### src/rtl/instruction_fetch.sv
// Instruction fetch stage: owns the PC, drives the synchronous program memory read port and
// presents instruction / return address to IF/ID, inserting NOP bubbles where nothing is valid.
module instruction_fetch #(
    parameter int unsigned            ADDR_WIDTH   = 14,
    parameter logic [ADDR_WIDTH-1:0]  RESET_VECTOR = '0,
    parameter logic [31:0]            NOP_WORD     = 32'h0000_0000
) (
    input  logic                  clock,
    input  logic                  nreset,
    input  logic                  stall,
    input  logic                  redirect,
    input  logic [ADDR_WIDTH-1:0] redirect_addr,
    output logic [ADDR_WIDTH-1:0] imem_addr,
    output logic                  imem_en,
    input  logic [31:0]           imem_rdata,
    output logic [31:0]           instruction_out,
    output logic [ADDR_WIDTH-1:0] return_addr_out,
    output logic                  fetch_valid
);

    typedef enum logic [1:0] {StBubble, StRun, StHold} state_e;

    state_e                state_q, state_d;
    logic [ADDR_WIDTH-1:0] pc_q, pc_d;
    logic [ADDR_WIDTH-1:0] resp_pc_q, resp_pc_d;
    logic [31:0]           hold_instr_q, hold_instr_d;
    logic                  bubble;

    always_ff @(posedge clock) begin
        if (!nreset) begin
            state_q      <= StBubble;
            pc_q         <= RESET_VECTOR;
            resp_pc_q    <= '0;
            hold_instr_q <= NOP_WORD;
        end else begin
            state_q      <= state_d;
            pc_q         <= pc_d;
            resp_pc_q    <= resp_pc_d;
            hold_instr_q <= hold_instr_d;
        end
    end

    // Redirect beats stall; a stall only captures data on the RUN->HOLD edge because the
    // memory output is not guaranteed while the read port is disabled.
    always_comb begin
        state_d      = state_q;
        pc_d         = pc_q;
        resp_pc_d    = resp_pc_q;
        hold_instr_d = hold_instr_q;
        if (redirect) begin
            pc_d    = redirect_addr;
            state_d = StBubble;
        end else if (stall) begin
            if (state_q == StRun) begin
                hold_instr_d = imem_rdata;
                state_d      = StHold;
            end
        end else begin
            resp_pc_d = pc_q;
            pc_d      = pc_q + ADDR_WIDTH'(1);
            state_d   = StRun;
        end
    end

    always_comb begin
        bubble          = redirect | (state_q == StBubble);
        imem_addr       = pc_q;
        imem_en         = ~stall & ~redirect;
        fetch_valid     = ~bubble;
        instruction_out = NOP_WORD;
        return_addr_out = '0;
        if (!bubble) begin
            instruction_out = (state_q == StHold) ? hold_instr_q : imem_rdata;
            return_addr_out = resp_pc_q + ADDR_WIDTH'(1);
        end
    end

endmodule
### config.mk
export PLATFORM = asap7
export DESIGN_NAME = instruction_fetch
export DESIGN_NICKNAME = d
export VERILOG_FILES = /design/src/rtl/instruction_fetch.sv
export SDC_FILE = /design/constraint.sdc
export NUM_CORES = 1
export LEC_CHECK = 0
export BUFFER_PORTS_ARGS = -buffer_cell BUFx3_ASAP7_75t_R
export CORE_MARGIN = 2
export CORE_UTILIZATION = 53
export CORNER = TC
export DETAILED_ROUTE_END_ITERATION = 8
export MAX_ROUTING_LAYER = M5
export PLACE_DENSITY = 0.87
export RECOVER_POWER = 100
export SLEW_MARGIN = 10
export SYNTH_ARGS = -nofsm -noshare
export SYNTH_HDL_FRONTEND = slang
export SYNTH_SLANG_ARGS = --single-unit
export TNS_END_PERCENT = 50
### constraint.sdc
# times in ps, capacitances in fF
create_clock -name clock -period 290 [get_ports clock]
set_input_delay 58 -clock clock [delete_from_list [all_inputs] [get_ports clock]]
set_output_delay 58 -clock clock [all_outputs]
set_load 0.5 [all_outputs]
==> results of run 1 <==
-- metrics by stage --
| stage | cell area, um2 | total power, mW |
|---|---|---|
| after floorplan | 49.60 | 0.3353 |
| after global placement | 61.60 | 0.3728 |
| after detailed placement | 61.60 | 0.3740 |
| after CTS | 64.09 | 0.5805 |
| after global routing | 63.82 | 0.5920 |
| final | 63.82 | 0.5768 |
-- per-layer routing --
metal | up-vias | global-route usage | wire (um)
M7 | - | - | 0
M3 | 262 | 0.1474 | 544
M2 | 2142 | 0.1480 | 398
M5 | 0 | 0.04304 | 97
M1 | 1640 | - | -
M6 | 0 | - | 0
M4 | 86 | 0.02822 | 115
-- worst max-delay path, delay by kind of cell (launching register included) --
family          cells  cell delay [ps]
flops               1               59
compound gates      1               22
buf+inv             1               17
simple gates        3              127
-- flip-flops by register name, indices dropped and copies added (netlist names) --
name / count
imem_addr: 14
resp_pc_q: 14
state_q: 2
hold_instr_q: 32
-- how the worst min path moves through the flow --
stage                   from               to  slack (ps)  depth (start not counted)
6_report       imem_rdata[7]  hold_instr_q[7]          22                          2
4_1_cts        imem_rdata[7]  hold_instr_q[7]          20                          2
2_1_floorplan     state_q[0]       state_q[0]          76                          2
3_3_place_gp      state_q[0]       state_q[0]          78                          2
5_1_grt        imem_rdata[6]  hold_instr_q[6]          14                          2
3_5_place_dp      state_q[0]       state_q[0]          79                          2
-- layout by cell type (no fill, tap or decap), types with 2 or more instances in the layout --
cell type and instances:
AO21x1 7, OA211x2 81, OR5x1 2, BUFx3 116, BUFx2 37, NAND2x1 87, OAI21x1 3, AND2x2 12
NOR2x1 6, BUFx6f 2, OR2x2 4, AO32x1 4, XOR2x2 2, OR4x1 10, DFFHQNx1 62, AND5x1 2
XNOR2x1 2, AND3x1 20, INVx1 21, OA21x2 7, OR3x1 14, BUFx10 4, NOR3x1 3, XNOR2x2 3
AND4x1 3
-- cell type report --
type	count	area, um2	area share
clock buffers	15	1.983	0.03107
multi-input cells	275	28.01	0.4389
inverters	22	0.9769	0.01531
well taps	70	2.041	0.03199
flip-flops and latches	62	18.08	0.2833
repair buffers	146	12.73	0.1995
-- cell families (layout without fill, tap and decap cells) --
logic type,Yosys count,in the layout
AO/OA/AOI/OAI,105,105
XOR/XNOR,7,7
flip-flops,62,62
buffers and inverters,55,183
AND/OR/NAND/NOR,163,163
-- power by group through the flow --
stage          clock network (mW)  registers, mW  logic (mW)
2_1_floorplan                   0          0.286      0.0495
3_3_place_gp                    0          0.283      0.0897
3_5_place_dp                    0          0.283      0.0906
4_1_cts                     0.216          0.272      0.0920
5_1_grt                     0.225          0.273      0.0943
6_report                    0.215          0.272      0.0895
-- what timing repair did --
item | 4_1_cts | 5_1_grt
hold buffers | 0 | 0
pin swaps | 8 | 2
gates resized for setup | 2 | 1
setup buffers | 5 | 2
setup endpoints to repair | 47 | 47
hold endpoints to repair | 0 | 0
cloned | 0 | 0
==> results.cfg, run 1 <==
[logic_synthesis]
synth_comb_area_leader = simple AND/OR/NAND/NOR gates
synth_cell_types = 28
synth_most_common_cell = NAND2x1
yosysTopAreaCell = DFFHQNx1
synthCells = 392
synth_fa_ha_area_frac = 0
seq_area_frac_synth = 0.3645
synth_fp_nets = 442
syn_area_per_cell_um2 = 0.1265
synth_compound_area_frac = 0.2434
synth-xor-area-share = 0.02322
async_reset_ff_frac = 0
yosysTopAreaCellShare = 0.3645
synthFlopType = DFFHQNx1
synth_commonest_cells = NAND2x1, OA211x2, DFFHQNx1
netlist_area_um2 = 49.60
synthTopCellsByArea = DFFHQNx1, OA211x2, NAND2x1, BUFx2, AND3x1
synth_seq_cells = 62
yosys.area_share.simple = 0.2992
yosysWarnings = 1

[timing]
holdWs_ps = 21.69
maxSlewViolCount = 0
layout_setup_ws_ps = -55.56
setup_violations = 45
worst_pin_slew_ps = 132.6
period_minus_slack_ps = 345.6
finalSetupTns_ps = -1913
finalHoldViolCount = 0
finalCritPeriodShare = 1.192
rsz0062_at_grt = yes
slew_headroom = 0.5856
skew_ps = 5.904
max_freq_mhz = 2894

[clock_network]
clock_latency_ps = 62
clk_pin_slew_ps = 33
cts-buffers-inserted = 9
cts_tree = built
cts_root_buf = BUFx2
cts_sinks = 62
cts_htree_levels = 3
clk_path_buf_depth = 2

[floorplanning]
row_count = 35
core_um2 = 90.83
start_util = 0.5461
die_area_um2 = 187.0
die_y_um = 13.67
die_w_um = 13.67
ios = 112

[global_route]
globalRoute.totalOverflow = 0
grt_pass1_vias = 3853
grt_max_degree = 44
grt_pass1_wl_um = 1802
grt_use_total = 0.09733

[power_and_ir_drop]
p_per_area_nw_per_um2 = 9039
sequentialPowerShare = 0.472
switchingPower_uw = 136.2
netSwitchingFraction = 0.2361
clock_power_share = 0.373
ir_drop_mv = 4.547
p_leak_nw = 67.32
combinationalPowerShare = 0.155
p_int_uw = 440.6

[place]
dp_hpwl_um = 891.7
portBuffers = 111
dp_slack_ps = 10.19
dp_cells = 568
place_congestion = 0.5978

[cells_and_area]
post_route_cells_drive_above_1_share = 0.5231
diodes = 0
fin_cells = 590
finalNetCount = 566
nFillCells = 515
syn_to_final_growth_pct = 28.66
final_util = 0.7026

[detailed_routing]
wl_per_cell_um = 1.959
num_vias = 4130
avgViaCountPerCell = 7.000
drt-initial-drc-count = 128
ant_nets = 0
wl_um = 1156
drc = 0
firstDrtPassIters = 4

[job]
drv_cap = 0

[setup_path]
reg2reg_depth = 6
critPathRequiredTime_ps = 232
cp-end-kind = output port
slowest_stage = DFFHQNx1
worstSetupEndpoint = return_addr_out[13]
rr_startpoint = state_q[0]
start_kind = flop
crit_top_cell = OR3x1
max_stage_delay_ps = 59
crit_chain = OR4x1 -> OR3x1 -> OR3x1 -> AO21x1 -> BUFx3
path_class = flop to output port
cp-startpoint = resp_pc_q[7]
crit_arrival_ps = 288
r2r_end = hold_instr_q[28]
rrSetupSlack_ps = 24
cp_max_fo = 5

[run_status]
status = complete, but fails checks
violations = negative setup slack

[hold_path]
hp-class = input pin to flop
No activity file was read; power rests on OpenSTA's default activity.
==> run 2: changes to the inputs <==
--- a/config.mk
+++ b/config.mk
@@ -7,12 +7,12 @@
 export LEC_CHECK = 0
 export BUFFER_PORTS_ARGS = -buffer_cell BUFx3_ASAP7_75t_R
 export CORE_MARGIN = 2
-export CORE_UTILIZATION = 53
+export CORE_UTILIZATION = 25
 export CORNER = TC
 export DETAILED_ROUTE_END_ITERATION = 8
-export MAX_ROUTING_LAYER = M5
-export PLACE_DENSITY = 0.87
+export PLACE_DENSITY = 0.51
 export RECOVER_POWER = 100
+export REMOVE_ABC_BUFFERS = 1
 export SLEW_MARGIN = 10
 export SYNTH_ARGS = -nofsm -noshare
 export SYNTH_HDL_FRONTEND = slang
==> run 2 against run 1 <==
  * The flow still finishes with violations (negative setup slack)
  * Flip-flop and latch count unchanged
  * Routed wire length is 18% higher
  * Clock power grew 33%
  * Clock-buffer cell count unchanged
  * Sequential power barely moved
  * Total power grew 13%
  * Utilization fell by 35 points
  * Combinational power grew 3.2%
  * Cell count increased by 6.9%
  * Worst setup slack got worse by 5.0 ps
  * Maximum frequency fell by 1.4%
  * Largest cell class unchanged
==> results.cfg, run 2 (synthesis results as in run 1) <==
[place]
dp_cells = 603
portBuffers = 111
dp_slack_ps = 3.675
place_congestion = 0.5306
dp_hpwl_um = 1030

[cells_and_area]
post_route_cells_drive_above_1_share = 0.5463
diodes = 0
final_common_cell = BUFx3
final_cell_mix = BUFx3, OA211x2, NAND2x1
nFillCells = 913
largest_register_ffs = 32
finalNetCount = 574
fin_cells = 631
largest_register = hold_instr_q
syn_to_final_growth_pct = 35.74

[timing]
worst_pin_slew_ps = 108.2
max_freq_mhz = 2852
skew_ps = 4.753
maxSlewViolCount = 0
layout_setup_ws_ps = -60.59
finalHoldViolCount = 0
period_minus_slack_ps = 350.6
rsz0062_at_grt = yes
setup_violations = 46
slew_headroom = 0.6620
finalCritPeriodShare = 1.209

[setup_path]
timing.critical_path.max_delay_family = simple AND/OR/NAND/NOR gates
cp.buffers_inverters = 1
rrSetupSlack_ps = 7
crit_top_cell = OR3x1
crit_arrival_ps = 293
max_stage_delay_ps = 62
start_kind = flop
crit_chain = OR4x2 -> OR3x1 -> OR3x1 -> AO21x1 -> BUFx3
slowest_stage = OR4x2
cp-end-kind = output port
path_class = flop to output port
cp_max_fo = 8
critPathRequiredTime_ps = 232

[clock_network]
cts_root_buf = BUFx4
clk_pin_slew_ps = 24
cts_sinks = 62
cts_htree_levels = 3
cts_tree = built
clock_latency_ps = 63
ctsHoldBuffers = 0
cts-buffers-inserted = 9
clk_path_buf_depth = 2

[global_route]
globalRoute.totalOverflow = 0
grt_pass1_vias = 3900
grt_use_total = 0.05018
grt_max_degree = 45
grt_pass1_wl_um = 2097

[power_and_ir_drop]
p_per_area_nw_per_um2 = 9700
p_leak_nw = 72.73
ir_drop_mv = 2.673

[detailed_routing]
drt-initial-drc-count = 111
wl_um = 1361
avgViaCountPerCell = 6.602
firstDrtPassIters = 3
ant_nets = 0
wl_per_cell_um = 2.157
drc = 0
m3_length_um = 616
num_vias = 4166
wl_m2_um = 536
route.m4.wl_um = 134

[floorplanning]
die_w_um = 18.09
die_area_um2 = 327.1
core_um2 = 192.6
ios = 112
die_y_um = 18.09
start_util = 0.2576
row_count = 51

[run_status]
violations = negative setup slack
status = complete, but fails checks

[job]
drv_cap = 0

[hold_path]
hp-class = input pin to flop
[run 2: cell types whose count changed in the layout (fill, tap and decap cells not counted), sizes merged]
cell | before | now
BUF | 161 | 169
INV | 22 | 23
[run 2: routing by layer]
metal / track usage / part of all wire / vias to the layer above
M1: - / - / 1656
M2: 0.1087 / 0.39 / 2189
M3: 0.09390 / 0.45 / 254
M4: 0.02236 / 0.098 / 67
M5: 0.02152 / 0.054 / 0
M6: 0 / 0 / 0
M7: 0 / 0 / -
[run 2: what timing repair did]
action,4_1_cts,5_1_grt
pin swaps,16,10
cloned,4,0
setup buffers,5,3
setup endpoints to repair,47,47
gates resized for setup,27,4
[run 2: stage by stage]
step	total power [mW]	hold WS (ps)	util	area, um2	TNS, ps
after global routing	0.6743	17.88	0.3496	67.33	-2392
after CTS	0.6607	20.30	0.3499	67.39	-1933
after detailed placement	0.3754	79.56	0.3258	62.74	0
final	0.6531	23.45	0.3496	67.33	-1755
after global placement	0.3749	78.10	0.3258	62.74	0
after floorplan	0.3284	61.09	-	47.11	-3153
[run 2: worst register-to-register path: cells and delay by family (launching register included)]
kind	cells	stage delay, ps
buf+inv	3	104
simple gates	2	80
flops	1	55
compound gates	1	30
[run 2: area by class of cell]
cell class,count,area (um2),area share
Multi-Input combinational cell,275,28.58,0.4244
Sequential cell,62,18.08,0.2685
Tap cell,102,2.974,0.04417
Timing Repair Buffer,154,13.98,0.2077
Clock inverter,1,0.07290,0.001083
Clock buffer,15,2.668,0.03963
Inverter,22,0.9769,0.01451
[run 2: path summary, 6_finish.rpt]
| path | startpoint | to | depth (start not counted) |
|---|---|---|---|
| max | resp_pc_q[3] | return_addr_out[13] | 5 |
| min | redirect_addr[7] | imem_addr[7] | 3 |
| max reg2reg | state_q[0] | hold_instr_q[13] | 6 |
| min reg2reg | resp_pc_q[13] | resp_pc_q[13] | 2 |
[run 2: power by group]
group | leakage (nW) | total [mW] | switching, mW | internal (mW)
logic | 55.1 | 0.0924 | 0.0392 | 0.0532
registers | 13.8 | 0.273 | 0.00895 | 0.264
clock network | 3.88 | 0.287 | 0.101 | 0.186
total | 72.7 | 0.653 | 0.149 | 0.504
==> run 3: changes to the inputs <==
--- a/config.mk
+++ b/config.mk
@@ -10,9 +10,10 @@
 export CORE_UTILIZATION = 25
 export CORNER = TC
 export DETAILED_ROUTE_END_ITERATION = 8
-export PLACE_DENSITY = 0.51
+export PLACE_DENSITY = 0.49
 export RECOVER_POWER = 100
 export REMOVE_ABC_BUFFERS = 1
+export SKIP_LAST_GASP = 1
 export SLEW_MARGIN = 10
 export SYNTH_ARGS = -nofsm -noshare
 export SYNTH_HDL_FRONTEND = slang
==> run 3 against run 2 <==
  * The run still ends with negative setup slack unresolved
  * Clock skew down 1.2 ps
  * Clock power down 33%
  * Clock-buffer cell count down 2
  * Via count down 1.3%
  * Sequential power about the same
  * Non-clock buffer count up 1
  * Critical endpoint unchanged
  * Largest cell class unchanged
  * Highest routed layer unchanged
==> results.cfg, run 3 (synthesis results as in run 1) <==
[setup_path]
timing.critical_path.max_delay_family = simple AND/OR/NAND/NOR gates
crit_top_cell = OR3x1
rrSetupSlack_ps = 37
reg2reg_depth = 5
crit_arrival_ps = 286
slowest_stage = OR4x2
max_stage_delay_ps = 61
cp.buffers_inverters = 1
start_kind = flop
rr_startpoint = state_q[1]
crit_chain = OR4x2 -> OR3x1 -> OR3x1 -> AO21x1 -> BUFx3
cp_max_fo = 8
path_class = flop to output port
critPathRequiredTime_ps = 232
cp-end-kind = output port
r2r_end = hold_instr_q[18]

[floorplanning]
ios = 112
start_util = 0.2576
core_um2 = 192.6
die_w_um = 18.09
row_count = 51
die_y_um = 18.09
die_area_um2 = 327.1

[place]
portBuffers = 111
place_congestion = 0.5271
dp_hpwl_um = 1050
place_area_um2 = 62.71
dp_cells = 602

[clock_network]
cts_tree = built
cts-buffers-inserted = 9
cts_root_buf = BUFx4
cts_htree_levels = 3
clock_latency_ps = 62
ctsHoldBuffers = 0
clk_pin_slew_ps = 21
cts_sinks = 62
clk_path_buf_depth = 2

[cells_and_area]
fin_cells = 631
diodes = 0
finalNetCount = 575
largest_register_ffs = 32
largest_register = hold_instr_q
post_route_cells_drive_above_1_share = 0.5350
design_area_um2 = 65.80
final_cell_mix = BUFx3, NAND2x1, OA211x2
nFillCells = 947
syn_to_final_growth_pct = 32.66
final_common_cell = BUFx3

[timing]
skew_ps = 3.517
finalSetupTns_ps = -1863
finalHoldViolCount = 0
slew_headroom = 0.5121
max_freq_mhz = 2906
setup_violations = 47
worst_pin_slew_ps = 156.1
rsz0062_at_grt = yes
maxSlewViolCount = 0
finalCritPeriodShare = 1.186
layout_setup_ws_ps = -54.07
holdWs_ps = 24.27
period_minus_slack_ps = 344.1

[detailed_routing]
wl_um = 1392
wl_per_cell_um = 2.206
num_vias = 4112
avgViaCountPerCell = 6.517
firstDrtPassIters = 4
route.m4.wl_um = 180
m3_length_um = 579
drt-initial-drc-count = 123
wl_m2_um = 591
ant_nets = 0
drc = 0

[power_and_ir_drop]
p_per_area_nw_per_um2 = 8493
p_leak_nw = 69.74
ir_drop_mv = 1.999

[hold_path]
hp-start = redirect_addr[0]
hp-class = input pin to flop
holdPathStages = 2
holdPathEnd = imem_addr[0]

[job]
drv_cap = 0

[global_route]
grt_use_total = 0.04988
grt_max_degree = 44
grt_pass1_vias = 3730
globalRoute.totalOverflow = 0
grt_pass1_wl_um = 2056

[run_status]
status = complete, but fails checks
violations = negative setup slack
[run 3: cell types whose count changed in the layout (fill, tap and decap cells not counted), sizes merged]
| cell | change |
|---|---|
| BUF | -1 |
| INV | +1 |
[run 3: cell type report]
| class | count | area [um2] | area share |
|---|---|---|---|
| multi-input cells | 275 | 28.14 | 0.4277 |
| flip-flops and latches | 62 | 18.08 | 0.2748 |
| repair buffers | 155 | 13.92 | 0.2116 |
| well taps | 102 | 2.974 | 0.04520 |
| clock buffers | 13 | 1.560 | 0.02371 |
| inverters | 22 | 0.9769 | 0.01485 |
| clock inverters | 2 | 0.1458 | 0.002216 |
[run 3: per-stage QoR]
stage,utilization,power (mW),worst slack [ps]
after floorplan,-,0.3284,-82.95
after global placement,0.3256,0.3755,5.058
after detailed placement,0.3256,0.3755,5.455
after CTS,0.3372,0.5647,-58.18
after global routing,0.3417,0.5779,-68.23
final,0.3417,0.5588,-54.07
[run 3: routing by layer]
metal	global-route usage	up-vias	part of all wire
M7	0	-	0
M6	0	0	0
M5	0.01039	0	0.029
M4	0.03474	45	0.13
M3	0.08547	219	0.42
M2	0.1157	2191	0.42
M1	-	1657	-
[run 3: power breakdown]
| part | internal [mW] | total [mW] | switching (mW) | leakage [nW] |
|---|---|---|---|---|
| logic | 0.0532 | 0.0925 | 0.0393 | 53.8 |
| clock network | 0.0995 | 0.193 | 0.0933 | 2.11 |
| registers | 0.265 | 0.273 | 0.00869 | 13.8 |
| total | 0.417 | 0.559 | 0.141 | 69.7 |
[run 3: what timing repair did]
item | CTS | global route
gates cloned | 1 | 4
setup buffers | 3 | 6
resized for setup | 5 | 11
pin swaps | 10 | 5
setup endpoints to repair | 47 | 47
[run 3: how the worst max path moves through the flow]
stage	from	to	slack, ps	depth (start not counted)
after floorplan	state_q[1]	hold_instr_q[0]	-83	3
after global placement	resp_pc_q[3]	return_addr_out[13]	5	5
after detailed placement	resp_pc_q[2]	return_addr_out[13]	5	5
after CTS	resp_pc_q[0]	return_addr_out[13]	-58	5
after global routing	state_q[0]	instruction_out[16]	-68	6
final	resp_pc_q[2]	return_addr_out[13]	-54	5
